### src/rtl/int_pe_psum_drain.sv
// Partial-sum drain for the bottom of a systolic int_pe column: K-tile accumulation plus a small output FIFO.
// Define INT_PE_DRAIN_SAT_EN to make every add saturate (and flag ovf_err_out) instead of wrapping.
module int_pe_psum_drain #(
  parameter int ADD_BIT_WIDTH = 24,
  parameter int ACC_WIDTH     = 32,
  parameter int DEPTH         = 8,
  parameter int TILE_W        = 4,
  parameter int FIFO_DEPTH    = 4
) (
  input  logic                     clk,
  input  logic                     rst,
  input  logic                     start_in,
  input  logic [TILE_W-1:0]        cfg_num_tiles,
  input  logic                     psum_valid_in,
  input  logic [ADD_BIT_WIDTH-1:0] psum_in,
  output logic                     out_valid,
  input  logic                     out_ready,
  output logic [ACC_WIDTH-1:0]     out_data,
  output logic                     busy_out,
  output logic                     ovf_err_out
);

  localparam int IDX_W = (DEPTH > 1) ? $clog2(DEPTH) : 1;
  localparam int PTR_W = $clog2(FIFO_DEPTH);
  localparam int CNT_W = PTR_W + 1;

  localparam logic [1:0] S_IDLE  = 2'd0;
  localparam logic [1:0] S_ACCUM = 2'd1;
  localparam logic [1:0] S_DONE  = 2'd2;

  // Returns {overflow, sum}; overflow can only be set in the saturating build.
  function automatic logic [ACC_WIDTH:0] add_acc(input logic signed [ACC_WIDTH-1:0] a,
                                                 input logic signed [ACC_WIDTH-1:0] b);
    logic [ACC_WIDTH:0] s;
    s = {a[ACC_WIDTH-1], a} + {b[ACC_WIDTH-1], b};
`ifdef INT_PE_DRAIN_SAT_EN
    if (s[ACC_WIDTH] != s[ACC_WIDTH-1]) begin
      return {1'b1, s[ACC_WIDTH], {(ACC_WIDTH-1){~s[ACC_WIDTH]}}};
    end
`endif
    return {1'b0, s[ACC_WIDTH-1:0]};
  endfunction

  logic [1:0]                  state_q, state_d;
  logic [IDX_W-1:0]            idx_q, idx_d;
  logic [TILE_W-1:0]           pass_q, pass_d;
  logic [TILE_W-1:0]           passes_q, passes_d;
  logic                        ovf_q, ovf_d;
  logic signed [ACC_WIDTH-1:0] acc_q [DEPTH];
  logic [ACC_WIDTH-1:0]        mem_q [FIFO_DEPTH];
  logic [PTR_W-1:0]            wr_ptr_q, rd_ptr_q;
  logic [CNT_W-1:0]            cnt_q, cnt_d, cnt_after_pop;
  logic [ACC_WIDTH-1:0]        head_q, head_d;

  logic signed [ACC_WIDTH-1:0] x;
  logic [ACC_WIDTH:0]          sum;
  logic                        last_pass;
  logic                        acc_we;
  logic signed [ACC_WIDTH-1:0] acc_wdata;
  logic                        push, push_ok, pop;
  logic [ACC_WIDTH-1:0]        push_data;

  assign x = ACC_WIDTH'(signed'(psum_in));

  always_comb begin
    state_d   = state_q;
    idx_d     = idx_q;
    pass_d    = pass_q;
    passes_d  = passes_q;
    ovf_d     = ovf_q;
    acc_we    = 1'b0;
    acc_wdata = x;
    push      = 1'b0;
    push_data = x;
    last_pass = (pass_q == passes_q - 1'b1);
    sum       = add_acc(acc_q[idx_q], x);
    case (state_q)
      S_IDLE: begin
        if (start_in) begin
          state_d  = S_ACCUM;
          passes_d = (cfg_num_tiles == '0) ? TILE_W'(1) : cfg_num_tiles;
          idx_d    = '0;
          pass_d   = '0;
          ovf_d    = 1'b0;
        end
      end
      S_ACCUM: begin
        if (psum_valid_in) begin
          if (last_pass) begin
            push = 1'b1;
            if (passes_q != TILE_W'(1)) begin
              push_data = sum[ACC_WIDTH-1:0];
              ovf_d     = ovf_q | sum[ACC_WIDTH];
            end
          end else begin
            // The first pass overwrites, so stale entries from an earlier job never leak in.
            acc_we = 1'b1;
            if (pass_q != '0) begin
              acc_wdata = sum[ACC_WIDTH-1:0];
              ovf_d     = ovf_q | sum[ACC_WIDTH];
            end
          end
          if (idx_q == IDX_W'(DEPTH - 1)) begin
            idx_d = '0;
            if (last_pass) state_d = S_DONE;
            else           pass_d  = pass_q + 1'b1;
          end else begin
            idx_d = idx_q + 1'b1;
          end
        end
      end
      S_DONE:  state_d = S_IDLE;
      default: state_d = S_IDLE;
    endcase

    pop     = (cnt_q != '0) && out_ready;
    push_ok = push && ((cnt_q != CNT_W'(FIFO_DEPTH)) || pop);
    if (push && !push_ok) ovf_d = 1'b1;

    // Head register tracks the oldest surviving entry, or the new push when the FIFO would otherwise be empty.
    cnt_after_pop = cnt_q - CNT_W'(pop);
    cnt_d         = cnt_after_pop + CNT_W'(push_ok);
    head_d        = head_q;
    if (cnt_after_pop != '0) head_d = mem_q[rd_ptr_q + PTR_W'(pop)];
    else if (push_ok)        head_d = push_data;
  end

  always_ff @(posedge clk or negedge rst) begin
    if (!rst) begin
      state_q  <= S_IDLE;
      idx_q    <= '0;
      pass_q   <= '0;
      passes_q <= '0;
      ovf_q    <= 1'b0;
      wr_ptr_q <= '0;
      rd_ptr_q <= '0;
      cnt_q    <= '0;
      head_q   <= '0;
      for (int i = 0; i < DEPTH; i++) acc_q[i] <= '0;
    end else begin
      state_q  <= state_d;
      idx_q    <= idx_d;
      pass_q   <= pass_d;
      passes_q <= passes_d;
      ovf_q    <= ovf_d;
      cnt_q    <= cnt_d;
      head_q   <= head_d;
      if (push_ok) wr_ptr_q <= wr_ptr_q + 1'b1;
      if (pop)     rd_ptr_q <= rd_ptr_q + 1'b1;
      if (acc_we)  acc_q[idx_q] <= acc_wdata;
    end
  end

  always_ff @(posedge clk) begin
    if (push_ok) mem_q[wr_ptr_q] <= push_data;
  end

  assign out_valid   = (cnt_q != '0);
  assign out_data    = head_q;
  assign busy_out    = (state_q != S_IDLE);
  assign ovf_err_out = ovf_q;

endmodule

### config.mk
export PLATFORM = ihp-sg13g2
export DESIGN_NAME = int_pe_psum_drain
export DESIGN_NICKNAME = d
export VERILOG_FILES = /design/src/rtl/int_pe_psum_drain.sv
export SDC_FILE = /design/constraint.sdc
export NUM_CORES = 1
export LEC_CHECK = 0
export BUFFER_PORTS_ARGS = -buffer_cell sg13g2_buf_2
export CELL_PAD_IN_SITES_DETAIL_PLACEMENT = 1
export CELL_PAD_IN_SITES_GLOBAL_PLACEMENT = 1
export CORE_MARGIN = 20
export CORE_UTILIZATION = 33
export CTS_BUF_LIST = sg13g2_buf_8
export DETAILED_ROUTE_END_ITERATION = 16
export HOLD_SLACK_MARGIN = 0.15
export PLACE_DENSITY_LB_ADDON = 0.2
export SLEW_MARGIN = 10
export SYNTH_ARGS = -nofsm -noshare
export SYNTH_HDL_FRONTEND = slang
export SYNTH_SLANG_ARGS = --single-unit
### constraint.sdc
create_clock -name clk -period 3.1 [get_ports clk]
set_input_delay 0.775 -clock clk [delete_from_list [all_inputs] [get_ports clk]]
set_output_delay 0.775 -clock clk [all_outputs]
set_load 0.01 [all_outputs]
Word-level counts from Yosys, hierarchy flattened
Memories as Yosys holds them, arrays and structs flattened.
Index checks and enable logic that the tools add are counted.
{"block": "word_totals", "regBits": 309, "latch_bits": 0, "ram_bits": 128, "mem_bits_ro": 0, "inputBits": 33, "out_inout_bits": 35, "elab_cells": 103, "n_memories": 1}
{"name": "mem_q", "words": 4, "word_bits": 32, "read_ports": 1, "rd_clocked_by_memory_dff": 0, "wr": 1, "line": "50", "source": "logic [ACC_WIDTH-1:0] mem_q [FIFO_DEPTH];"}
{"block": "op_classes", "addsub": 9, "multipliers": 0, "div_mod_pow": 0, "order_cmp": 2, "eq_ne": 10, "n_shift": 0, "muxes": 42, "bitwise_logic": 1, "reduce_logical": 21}
{"cell": "two-way mux 32 bit", "n": 13}
{"cell": "bitwise mux 256 bit", "n": 1}
{"cell": "binary-select mux 32 bit (select 3 bit)", "n": 1}
{"cell": "demux 32 bit (select 3 bit)", "n": 1}
{"cell": "adder 32 x 24 -> 32 bit", "n": 1}
{"cell": "two-way mux 4 bit", "n": 5}
{"cell": "two-way mux 1 bit", "n": 11}
{"cell": "inequality test 2 bit, second input constant", "n": 5}
{"cell": "nonzero test 2 bit", "n": 5}
{"cell": "two-way mux 3 bit", "n": 3}
{"cell": "two-way mux 2 bit", "n": 4}
{"cell": "case mux 4 bit (2 select lines)", "n": 1}
{"cell": "case mux 3 bit (2 select lines)", "n": 1}
{"cell": "nonzero test 3 bit", "n": 2}
{"cell": "AND reduction 5 bit", "n": 1}
{"cell": "adder 2 x 1 -> 2 bit, second input constant", "n": 2}
{"cell": "adder 4 x 1 -> 4 bit, second input constant", "n": 1}
{"cell": "equality test 4 bit", "n": 1}
{"cell": ">= comparator 4 bit, second input constant", "n": 1}
{"cell": "logical AND 1 bit", "n": 4}
{"cell": "zero test 4 bit", "n": 1}
{"cell": "less-than comparator 4 x 1 -> 1 bit, second input constant", "n": 1}
{"cell": "inequality test 4 x 1 -> 1 bit, second input constant", "n": 1}
{"cell": "NOT 3 -> 4 bit", "n": 1}
{"cell": "16 further kinds", "n": 17}

Longest topological paths before layout
Gate-level depths: netlist of the first run.
{"block": "depth", "ltp_word": 11, "depth_mapped": 24}

Worst setup path after synthesis of the first run
OpenSTA, ideal clock, no wires.
{"block": "synth_path", "path_type": "input port to flip-flop", "start": "input psum_in[2]", "end": "register acc_q[186] in the netlist's numbering", "setup_ns": 0.124, "arrival_time_ns": 2.583, "required_ns": 2.976, "slack_ns": 0.393, "cell_stages": 17, "n_path_buf": 5, "path_cell_list": "buf_1 inv_1 a221oi_1 nand3b_1 a22oi_1 buf_4 o21ai_1 buf_4 a21o_1 a21oi_2 o21ai_1 buf_8 nand3_1 xnor2_1 a221oi_1 buf_8 o21ai_1"}
{"block": "synth_between", "elab_chain_cells": 6}
{"item": "start, declared", "line": "15", "source": "input logic [ADD_BIT_WIDTH-1:0] psum_in,"}
{"item": "adder 32 x 24 -> 32 bit", "line": "35", "source": "s = {a[ACC_WIDTH-1], a} + {b[ACC_WIDTH-1], b};"}
{"item": "two-way mux 32 bit", "line": "98", "source": "if (pass_q != '0) begin"}
{"item": "two-way mux 32 bit", "line": "89", "source": "if (last_pass) begin"}
{"item": "two-way mux 32 bit", "line": "88", "source": "if (psum_valid_in) begin"}
{"item": "two-way mux 32 bit", "line": "77", "source": "case (state_q)"}
{"item": "bitwise mux 256 bit", "line": "150", "source": "if (acc_we) acc_q[idx_q] <= acc_wdata;"}
{"item": "end signal, assigned by index", "line": "150"}
{"item": "end, declared", "line": "49", "source": "logic signed [ACC_WIDTH-1:0] acc_q [DEPTH];"}
No other way between the ends.
A chain may end at the register's enable or synchronous reset.

Worst setup path in the final report of the first run
{"block": "layout_path", "start": "register idx_q[0]", "end": "register acc_q[59] in the netlist's numbering"}
{"block": "layout_between", "elab_chain_cells": 10, "word_cells_on_any_way": 15, "cone_classes": "add/sub (1); order compare (2); mux (10); bitwise (1); reduce/logical (1)"}
{"item": "start, declared", "line": "45", "source": "logic [IDX_W-1:0] idx_q, idx_d;"}
{"item": "start signal, assigned", "line": "142", "source": "idx_q <= idx_d;"}
{"item": "NOT 3 -> 4 bit (implied by the code) *", "line": "76, 150"}
{"item": "binary-select mux 32 bit (select 3 bit)", "line": "76", "source": "sum = add_acc(acc_q[idx_q], x);"}
{"item": "two-way mux 32 bit (implied by the code) (2 in a row)", "line": "76"}
{"item": "adder 32 x 24 -> 32 bit", "line": "35"}
{"item": "two-way mux 32 bit", "line": "98"}
{"item": "two-way mux 32 bit", "line": "89"}
{"item": "two-way mux 32 bit", "line": "88"}
{"item": "two-way mux 32 bit", "line": "77"}
{"item": "bitwise mux 256 bit *", "line": "150"}
Mark *: on every way between the ends. The rest lies on a longest branch, timed or not. The select of a mux whose other input is x is not followed.

==> results of run 1 <==
## logic make-up after synthesis
family                 after synthesis
buffers and inverters              340
flip-flops                         437
multiplexers                       168
AND/OR/NAND/NOR                    873
other                                1
AO/OA/AOI/OAI                      632
XOR/XNOR                            81
## final timing paths
kind	slack, ns	from	depth (start not counted)	endpoint
worst max register to register	0.05	idx_q[0]	21	acc_q[59]
min in group asynchronous	0.84	rst	2	acc_q[246]
max in group asynchronous	1.53	rst	5	state_q[0]
worst min-delay path	0.28	acc_q[21]	2	acc_q[21]
worst max-delay path	0.05	idx_q[0]	21	acc_q[59]
worst min register to register	0.28	acc_q[21]	2	acc_q[21]
## power groups by stage
stage	clock (mW)	sequential [mW]	combinational (mW)
final	3.03	12.0	11.4
after global routing	3.27	12.1	12.5
after CTS	3.06	12.0	10.9
after detailed placement	0	12.1	10.8
after global placement	0	12.0	10.6
after floorplan	0	11.7	7.75
## Yosys cell counts (all sizes together)
cell,instances,share of area (%)
a21o,26,0.77
a21oi,120,2.6
a221oi,28,0.94
a22oi,29,0.73
and2,45,0.95
and3,12,0.35
and4,7,0.24
buf,291,6.5
dfrbpq,437,50
inv,49,0.64
mux2,108,4.5
mux4,60,5.3
nand2,467,7.9
nand2b,36,0.76
nand3,48,1.0
nand3b,13,0.38
nand4,15,0.38
nor2,128,2.2
nor2b,26,0.56
nor3,35,0.80
nor4,11,0.38
o21ai,429,9.0
or2,17,0.36
or3,9,0.26
or4,4,0.13
tiehi,1,0.017
xnor2,61,2.1
xor2,20,0.67
## per-layer routing
metal | track usage [%] | wire length (µm) | vias to the layer above
Metal1 | - | - | 9867
Metal2 | 19.40 | 53800 | 9209
Metal3 | 13.48 | 46690 | 264
Metal4 | 0.05734 | 1644 | 4
Metal5 | 0 | 26 | -
## metrics by stage
| step | setup slack (ns) | total power [mW] |
|---|---|---|
| 2_1_floorplan | 0.3930 | 19.45 |
| 3_3_place_gp | -0.08909 | 22.62 |
| 3_5_place_dp | -0.1343 | 22.89 |
| 6_report | 0.05494 | 26.35 |
| 4_1_cts | 0.001253 | 25.94 |
| 5_1_grt | -0.1295 | 27.93 |
## what timing repair did
| item | in CTS | in global routing |
|---|---|---|
| gates resized for setup | 7 | 46 |
| hold buffers | 0 | 0 |
| pin swaps | 4 | 69 |
| setup endpoints to repair | 30 | 203 |
| setup buffers | 2 | 57 |
## layout make-up
| cell class | instances | area [µm²] |
|---|---|---|
| Fill cell | 8909 | 79920 |
| Sequential cell | 437 | 21410 |
| Multi-Input combinational cell | 1754 | 18770 |
| Timing Repair Buffer | 561 | 5407 |
| Clock buffer | 65 | 1533 |
| Tie cell | 128 | 929.0 |
| Inverter | 49 | 277.6 |
| Clock inverter | 2 | 12.70 |
## state kept, by name (all words and copies together), names as in the netlist
signal	cells
acc_q	256
mem_q	128
out_data	32
pass_q	4
passes_q	4
cnt_q	3
idx_q	3
rd_ptr_q	2
state_q	2
wr_ptr_q	2
ovf_err_out	1
## cell usage in the layout (no fill, tap or decap), drive strengths merged, types with 20 or more instances in the layout
| cell | count |
|---|---|
| a22oi | 29 |
| buf | 626 |
| nor3 | 35 |
| nor2b | 26 |
| a221oi | 28 |
| and2 | 45 |
| inv | 51 |
| nand3 | 48 |
| mux2 | 108 |
| nand2 | 467 |
| mux4 | 60 |
| nor2 | 128 |
| nand2b | 36 |
| a21oi | 120 |
| tiehi | 128 |
| xor2 | 20 |
| xnor2 | 61 |
| o21ai | 429 |
| dfrbpq | 437 |
| a21o | 26 |
## worst max-delay path: stages, from the launching register on
cell and delay [ns]:
dfrbpq_2 0.26, buf_8 0.11, nor2b_1 0.20, buf_4 0.19, a21o_1 0.12, a221oi_1 0.04, buf_2 0.13, buf_1 0.09
nor4_2 0.16, nand4_1 0.14, buf_2 0.12, nor2_1 0.10, and3_2 0.20, nor3_2 0.06, o21ai_1 0.07, buf_2 0.15
buf_2 0.10, mux2_2 0.20, xnor2_1 0.12, a21o_2 0.16, buf_8 0.10, o21ai_1 0.09
==> results.tsv, run 1 <==
stage	metric	value	unit
pwr	clock share of power	11.5	%
cts	CTS tree	done	
synthesis	cells after synthesis	2532	
drt	routed vias/inst	6.457	
sta	final clock skew	0.01578	ns
placement	Buffers on Ports	67	
synthesis	share of synthesized cell area in and, or, nand and nor gates	16.61	%
placement	number of instances in the placed design	2873	
sta	max-slew violations	0	
floorplanning	floorplan die height	401.6	µm
sta	max-fanout violation count	0	
synthesis	XOR/XNOR share of the synthesized area	2.726	%
cells_and_area	net count reported at finish	3028	
cells_and_area	growth of design area from synthesis to finish	12.06	%
grt	pin count of the biggest net entering global routing	9	
cells_and_area	fraction of layout cells with a size suffix above 1	11.42	%
grt	Total GRT Usage	8.099	%
drt	remaining antenna violation count after routing	0	
hold_path	Hold/Removal Path Class	reg -> reg	
placement	final RePlAce weighted congestion	0.4639	
placement	HPWL after detailed placement	80650	µm
sta	number of hold-slack violations in the final timing report	0	
grt	antenna violations before repair	1	
pwr	IR drop worst, VDD	9.625	mV
synthesis	number of different library cells in the post-synthesis netlist	41	
floorplanning	starting density of the core	33.63	%
flow_run	max-capacitance violation count	0	
sta	Period minus WS final	3.045	ns
drt	Via Count	19344	
sta	RSZ-0062 raised after global routing	yes	
floorplanning	DIE WIDTH	401.6	µm
cells_and_area	post-layout instance count excluding filler cells	2996	
grt	Congestion Overflow GR	0	
synthesis	sequential fraction of the synthesis area	49.63	%
floorplanning	core box area	0.1283	mm²
sta	total setup violations reported at the end of the flow	0	
pwr	power per unit of standard cell area	545.2	mW/mm²
synthesis	total of warnings raised by yosys	1	
cells_and_area	design area	0.04834	mm²
synthesis	average size of a mapped cell	17.04	µm²
pwr	Internal Pwr Total	17.90	mW
drt	number of optimization iterations in the first detailed-route pass	5	
cts	clk sink count	437	
run_status	outcome	finished, final reports clean	
sta	Max-slew headroom	70.92	%
drt	DRC Markers	0	
grt	first-pass GRT wire length	152700	µm
setup_path	type of the worst setup path	reg -> reg	
drt	First DRT Iteration DRCs	865	
grt	vias in the first global route	20535	
synthesis	count of state elements after synthesis	437	
sta	Slew @ Worst Pin	0.7292	ns
synthesis	post-synthesis compound-gate area fraction	14.06	%
pwr	switching power	8.450	mW
floorplanning	full die area	0.1612	mm²
floorplanning	Top Ports	68	
setup_path	Worst Setup End Kind	flop	
setup_path	maximum fanout along the worst path	8	
synthesis	Post-Syn Area	0.04314	mm²
pwr	Pleak	5004	nW
cts	total CTS buffers	64	
setup_path	Worst Path Required	3.30	ns
cells_and_area	Final Util	37.69	%
cts	CTS Root Cell	buf_8	
cts	Worst-Skew Late Latency	0.35	ns
sta	Max Clk Rate	0.3284	GHz
sta	fin crit share	98.23	%
pwr	Seq pwr share	45.3	%
sta	setup tns final	0	ns
synthesis	multiplexer share of the synthesized area	9.847	%
synthesis	main combinational cell family by area after synthesis	simple AND/OR/NAND/NOR gates	
cts	clk buf depth	3	
sta	Hold Slack	0.2836	ns
cells_and_area	number of antenna diodes	0	
cts	clock-pin slew of the registers on the worst-case setup and hold paths	0.03	ns
setup_path	sort of element at the start of the critical path	flop	
setup_path	critical path arrival	3.25	ns
pwr	switching part of the total	32.06	%
pwr	fraction of power consumed by combinational cells	43.2	%
placement	Post-DP Area	0.04596	mm²
drt	Routed WL	102200	µm
floorplanning	number of cell rows	94	
drt	Avg WL per Cell	34.10	µm
cts	level count of the clock H-tree	3	
floorplanning	Well Taps	0	
No activity file was read; power rests on OpenSTA's default activity.
==> inputs of run 2 (changes only) <==
Settings changed: ABC_AREA from default to 1.
Clock period 3.1 ns to 3.75 ns, I/O delays scaled along.
==> run 2 against run 1 <==
- critical path depth is 20 higher
- first-iteration DRC count down 25%
- cell count fell by 2.1%
- maximum frequency is 17% lower
- wire length is 8.8% lower
- design area shrank 8.4%
- hold slack better by 0.0082 ns
- clock-buffer cell count stayed put
- total power down 27%
- critical endpoint is now acc_q[194]
- highest routed layer is now Metal4
==> results.tsv, run 2 <==
stage	metric	value	unit
run_status	outcome	finished, final reports clean	
drt	routed vias/inst	6.196	
cts	clock-pin slew of the registers on the worst-case setup and hold paths	0.03	ns
grt	Total GRT Usage	7.707	%
synthesis	Post-Syn Area	0.04092	mm²
drt	Avg WL per Cell	31.75	µm
cells_and_area	area taken by multi-input logic gates	0.01585	mm²
synthesis	sequential fraction of the synthesis area	52.32	%
grt	Metal3 global-route usage	13.11	%
synthesis	total of warnings raised by yosys	1	
grt	vias in the first global route	19235	
synthesis	top post-synthesis cells by count	dfrbpq_1 (437), a21oi_1 (383), nor2_1 (321)	
sta	max-fanout violation count	0	
setup_path	maximum fanout along the worst path	8	
floorplanning	starting density of the core	33.45	%
drt	DRC Markers	0	
pwr	Pleak	4834	nW
grt	Congestion Overflow GR	0	
floorplanning	floorplan die height	392.2	µm
placement	number of instances in the placed design	2801	
setup_path	launching element of the worst setup path	idx_q[1]	
cts	total CTS buffers	64	
drt	Via Count	18173	
setup_path	r2r setup slk	0.06	ns
cells_and_area	post-layout instance count excluding filler cells	2933	
cells_and_area	growth of design area from synthesis to finish	8.233	%
sta	total setup violations reported at the end of the flow	0	
grt	pin count of the biggest net entering global routing	9	
cells_and_area	highest-count cells in the layout ignoring fill and taps	dfrbpq_1 (434), a21oi_1 (382), buf_1 (343)	
placement	final RePlAce weighted congestion	0.4672	
floorplanning	DIE WIDTH	392.2	µm
cells_and_area	number of antenna diodes	0	
cells_and_area	sequential cell area	0.02141	mm²
drt	Routed WL	93130	µm
sta	Max Clk Rate	0.2711	GHz
floorplanning	core box area	0.1224	mm²
floorplanning	Well Taps	0	
pwr	overall power consumption	19.15	mW
cells_and_area	Final Util	36.20	%
sta	final setup margin	0.06132	ns
cts	clk sink count	437	
placement	HPWL after detailed placement	71630	µm
cells_and_area	most frequent standard cell in the layout excluding fill and tap cells	dfrbpq_1	
pwr	IR drop worst, VDD	15.20	mV
sta	Slew @ Worst Pin	0.7178	ns
setup_path	Worst Setup End Kind	flop	
drt	remaining antenna violation count after routing	0	
setup_path	r2r startpoint	idx_q[1]	
placement	Placement Setup Slack	-0.05629	ns
pwr	power per unit of standard cell area	432.4	mW/mm²
grt	global route hottest layer	Metal2	
floorplanning	Top Ports	68	
placement	Buffers on Ports	67	
synthesis	most instantiated flip-flop cell in the synthesis netlist	dfrbpq_1	
setup_path	buffer and inverter count on the worst path	31	
setup_path	Worst Reg-to-Reg Cells	41	
sta	fin crit share	98.36	%
flow_run	max-capacitance violation count	0	
cells_and_area	design area	0.04429	mm²
synthesis	Yosys top cell area share	52.32	%
drt	First DRT Iteration DRCs	652	
synthesis	number of different library cells in the post-synthesis netlist	40	
floorplanning	number of cell rows	92	
setup_path	type of the worst setup path	reg -> reg	
synthesis	cells after synthesis	2516	
synthesis	library cell with the largest summed area after synthesis	dfrbpq_1	
cells_and_area	fraction of layout cells with a size suffix above 1	11.66	%
synthesis	cell types with the largest area share after synthesis	dfrbpq_1 (52%), a21oi_1 (8.5%), nor2_1 (5.7%), nand2_1 (5.4%), o21ai_1 (4.1%)	
hold_path	Hold Path Cell Cnt	2	
sta	Period minus WS final	3.689	ns
sta	max-slew violations	0	
cells_and_area	net count reported at finish	2965	
cts	level count of the clock H-tree	3	
sta	final clock skew	0.01105	ns
cts	Worst-Skew Late Latency	0.34	ns
synthesis	average size of a mapped cell	16.27	µm²
hold_path	Hold/Removal Path Class	reg -> reg	
hold_path	startpoint of the lowest-slack hold path	mem_q[3][9]	
setup_path	max incr delay on CP	0.24	ns
cts	CTS Root Cell	buf_8	
setup_path	depth of the critical timing path with buffers and inverters included	41	
cts	CTS tree	done	
setup_path	Worst Path Required	3.94	ns
floorplanning	full die area	0.1538	mm²
setup_path	Most common cell on crit path	buf_1	
setup_path	sort of element at the start of the critical path	flop	
grt	antenna violations before repair	0	
grt	grt Metal2 use	18.16	%
grt	global routing usage on Metal4	0.01633	%
setup_path	CP max-delay cell	dfrbpq_2	
placement	Post-DP Area	0.04211	mm²
sta	RSZ-0062 raised after global routing	yes	
sta	Max-slew headroom	71.37	%
synthesis	most common cell in the synthesized netlist	dfrbpq_1	
setup_path	critical path arrival	3.88	ns
cells_and_area	Top reg by flops	acc_q	
drt	number of optimization iterations in the first detailed-route pass	4	
setup_path	Top Family by Delay on Critical Path	buffers and inverters	
synthesis	count of state elements after synthesis	437	
cells_and_area	layout filler cell count	8672	
sta	number of hold-slack violations in the final timing report	0	
cells_and_area	number of flip-flops in the largest register	256	
grt	first-pass GRT wire length	139900	µm
cts	clk buf depth	3	
## run 2: worst paths after layout
kind	end
worst max-delay path	acc_q[194]
worst min-delay path	mem_q[3][9]
worst max register to register	acc_q[194]
worst min register to register	mem_q[3][9]
max in group asynchronous	acc_q[151]
min in group asynchronous	acc_q[5]
## run 2: area by class of cell
class / instances / area share [%]
inverters: 133 / 1.839
clock inverters: 2 / 0.02867
tie cells: 128 / 2.097
repair buffers: 457 / 8.447
clock buffers: 65 / 3.461
multi-input cells: 1711 / 35.78
flip-flops and latches: 437 / 48.35
## run 2: tightest hold or removal path: stages, from the launching register on
cell and delay [ns]:
dfrbpq_1 0.18, nand2_1 0.04, o21ai_1 0.04
## run 2: logic make-up after synthesis
group           synth area share (%)
xor+xnor                       1.348
mux                            2.527
simple gates                   18.77
flops                          52.32
compound gates                 15.99
buf+inv                        9.036
other cells                  0.01774
## run 2: stage by stage
stage	setup TNS (ns)	hold WS, ns
after global placement	-0.2473	0.2790
after global routing	-3.276	0.3073
final	0	0.2918
after floorplan	0	0.2670
after CTS	0	0.2956
after detailed placement	-0.2294	0.2842
## run 2: where the power goes
group	internal, mW	switching [mW]	total [mW]
clock	1.28	1.21	2.49
sequential	9.30	0.750	10.0
combinational	2.65	3.97	6.62
## run 2: layer usage
metal | up-vias | routed length [µm] | part of all wire [%]
Metal2 | 8620 | 49210 | 53
Metal1 | 9430 | - | -
Metal3 | 123 | 42830 | 46
Metal4 | 0 | 1097 | 1.2
Metal5 | - | 0 | 0
## run 2: what timing repair did
| item | 4_1_cts | 5_1_grt |
|---|---|---|
| hold buffers | 0 | 0 |
| endpoints found under the setup margin | 0 | 124 |
| setup buffers | 0 | 65 |
| gates resized for setup | 0 | 22 |
==> inputs of run 3 (changes only) <==
Settings changed: CTS_BUF_LIST sg13g2_buf_8 to sg13g2_buf_16.
==> run 3 against run 2 <==
- largest cell class unchanged
- critical endpoint unchanged
- maximum frequency decreased by 1.1%
- critical path depth is the same
- wire length grew 0.11%
==> results.tsv, run 3 (synthesis results as in run 2) <==
stage	metric	value	unit
cells_and_area	net count reported at finish	2963	
setup_path	r2r startpoint	idx_q[1]	
grt	vias in the first global route	19299	
setup_path	max incr delay on CP	0.23	ns
cts	Worst-Skew Late Latency	0.30	ns
cts	CTS tree	done	
drt	Avg WL per Cell	31.82	µm
floorplanning	Well Taps	0	
pwr	overall power consumption	20.62	mW
grt	pin count of the biggest net entering global routing	9	
run_status	outcome	finished, final reports clean	
setup_path	sort of element at the start of the critical path	flop	
floorplanning	floorplan die height	392.2	µm
grt	Total GRT Usage	7.705	%
grt	first-pass GRT wire length	140000	µm
setup_path	launching element of the worst setup path	idx_q[1]	
placement	HPWL after detailed placement	71630	µm
drt	Routed WL	93230	µm
placement	final RePlAce weighted congestion	0.4672	
cells_and_area	number of flip-flops in the largest register	256	
cells_and_area	number of antenna diodes	0	
sta	RSZ-0062 raised after global routing	yes	
grt	Congestion Overflow GR	0	
cts	clk sink count	437	
cts	clk buf depth	3	
setup_path	Worst Setup End Kind	flop	
cts	level count of the clock H-tree	3	
setup_path	CP max-delay cell	dfrbpq_2	
cts	clock-pin slew of the registers on the worst-case setup and hold paths	0.03	ns
sta	setup tns final	0	ns
pwr	Pleak	4791	nW
setup_path	type of the worst setup path	reg -> reg	
placement	Buffers on Ports	67	
cts	total CTS buffers	64	
drt	number of optimization iterations in the first detailed-route pass	6	
cells_and_area	highest-count cells in the layout ignoring fill and taps	dfrbpq_1 (434), a21oi_1 (382), buf_1 (341)	
sta	max-fanout violation count	0	
setup_path	maximum fanout along the worst path	8	
pwr	power per unit of standard cell area	451.3	mW/mm²
setup_path	Most common cell on crit path	buf_1	
drt	DRC Markers	0	
sta	number of hold-slack violations in the final timing report	0	
floorplanning	DIE WIDTH	392.2	µm
grt	antenna violations before repair	0	
floorplanning	full die area	0.1538	mm²
sta	total setup violations reported at the end of the flow	0	
drt	First DRT Iteration DRCs	651	
floorplanning	Top Ports	68	
cells_and_area	most frequent standard cell in the layout excluding fill and tap cells	dfrbpq_1	
floorplanning	starting density of the core	33.45	%
sta	Hold Slack	0.2900	ns
drt	Via Count	18131	
sta	Max-slew headroom	69.47	%
cts	CTS Root Cell	buf_16	
cts	quantity of hold-fixing buffers added after cts	0	
sta	Slew @ Worst Pin	0.7654	ns
sta	max-slew violations	0	
sta	fin crit share	99.47	%
setup_path	critical path arrival	3.87	ns
cells_and_area	Top reg by flops	acc_q	
hold_path	Hold/Removal Path Class	reg -> reg	
setup_path	Worst Path Required	3.89	ns
floorplanning	core box area	0.1224	mm²
drt	remaining antenna violation count after routing	0	
hold_path	startpoint of the lowest-slack hold path	mem_q[3][9]	
pwr	IR drop worst, VDD	20.94	mV
sta	Max Clk Rate	0.2681	GHz
cells_and_area	fraction of layout cells with a size suffix above 1	11.67	%
flow_run	max-capacitance violation count	0	
cells_and_area	growth of design area from synthesis to finish	11.65	%
floorplanning	number of cell rows	92	
sta	Period minus WS final	3.730	ns
sta	final clock skew	0.008764	ns
drt	routed vias/inst	6.188	
==> run 3: cell types whose count changed in the layout (fill, tap and decap cells not counted) <==
cell,previous run,this run
inv_1,123,122
buf_16,0,65
inv_2,5,4
buf_8,77,12
inv_4,3,4
buf_1,343,341
==> run 3: critical path: cells and delay by family (launching register included) <==
family	cells	cell delay, ns
buf+inv	31	2.19
flops	1	0.23
compound gates	3	0.49
simple gates	5	0.41
xor+xnor	2	0.23
==> run 3: final timing paths <==
kind	endpoint	slack (ns)	depth (start not counted)
hold / removal	mem_q[3][9]	0.29	2
min in group asynchronous	acc_q[5]	0.94	1
setup / recovery	acc_q[194]	0.02	41
setup reg to reg	acc_q[194]	0.02	41
max in group asynchronous	acc_q[182]	1.90	5
hold reg to reg	mem_q[3][9]	0.29	2
==> run 3: layer usage <==
| layer | track usage [%] | up-vias | routed length (µm) |
|---|---|---|---|
| Metal1 | - | 9407 | - |
| Metal2 | 18.13 | 8607 | 49200 |
| Metal3 | 13.12 | 117 | 43010 |
| Metal4 | 0.02177 | 0 | 1023 |
| Metal5 | 0 | - | 0 |
==> run 3: layout make-up <==
cell class              count  area [µm²]
fillers                  8568       76660
flip-flops and latches    437       21410
multi-input cells        1711       15850
tie cells                 128       929.0
clock buffers              65        2948
repair buffers            455        3727
clock inverters             1       10.89
inverters                 133       814.7
==> run 3: stage by stage <==
stage | cells | area, µm² | util, % | setup slack, ns
after floorplan | 2643 | 41850 | - | 0.5785
after global placement | 2801 | 42110 | 34.41 | -0.04358
after detailed placement | 2801 | 42110 | 34.41 | -0.05629
after CTS | 2867 | 45070 | 36.83 | 0.03106
after global routing | 2930 | 45690 | 37.34 | -0.2862
final | 2930 | 45690 | 37.34 | 0.02001
==> run 3: report_power, final <==
group / total, mW / internal (mW) / switching, mW
clock network: 3.94 / 2.52 / 1.41
logic: 6.62 / 2.65 / 3.97
registers: 10.1 / 9.31 / 0.751
total: 20.6 / 14.5 / 6.14
==> run 3: what timing repair did <==
item                                    4_1_cts  5_1_grt
setup buffers                                 0       63
endpoints found under the setup margin        0      119
endpoints found under the hold margin         0        0
resized for setup                             0       22
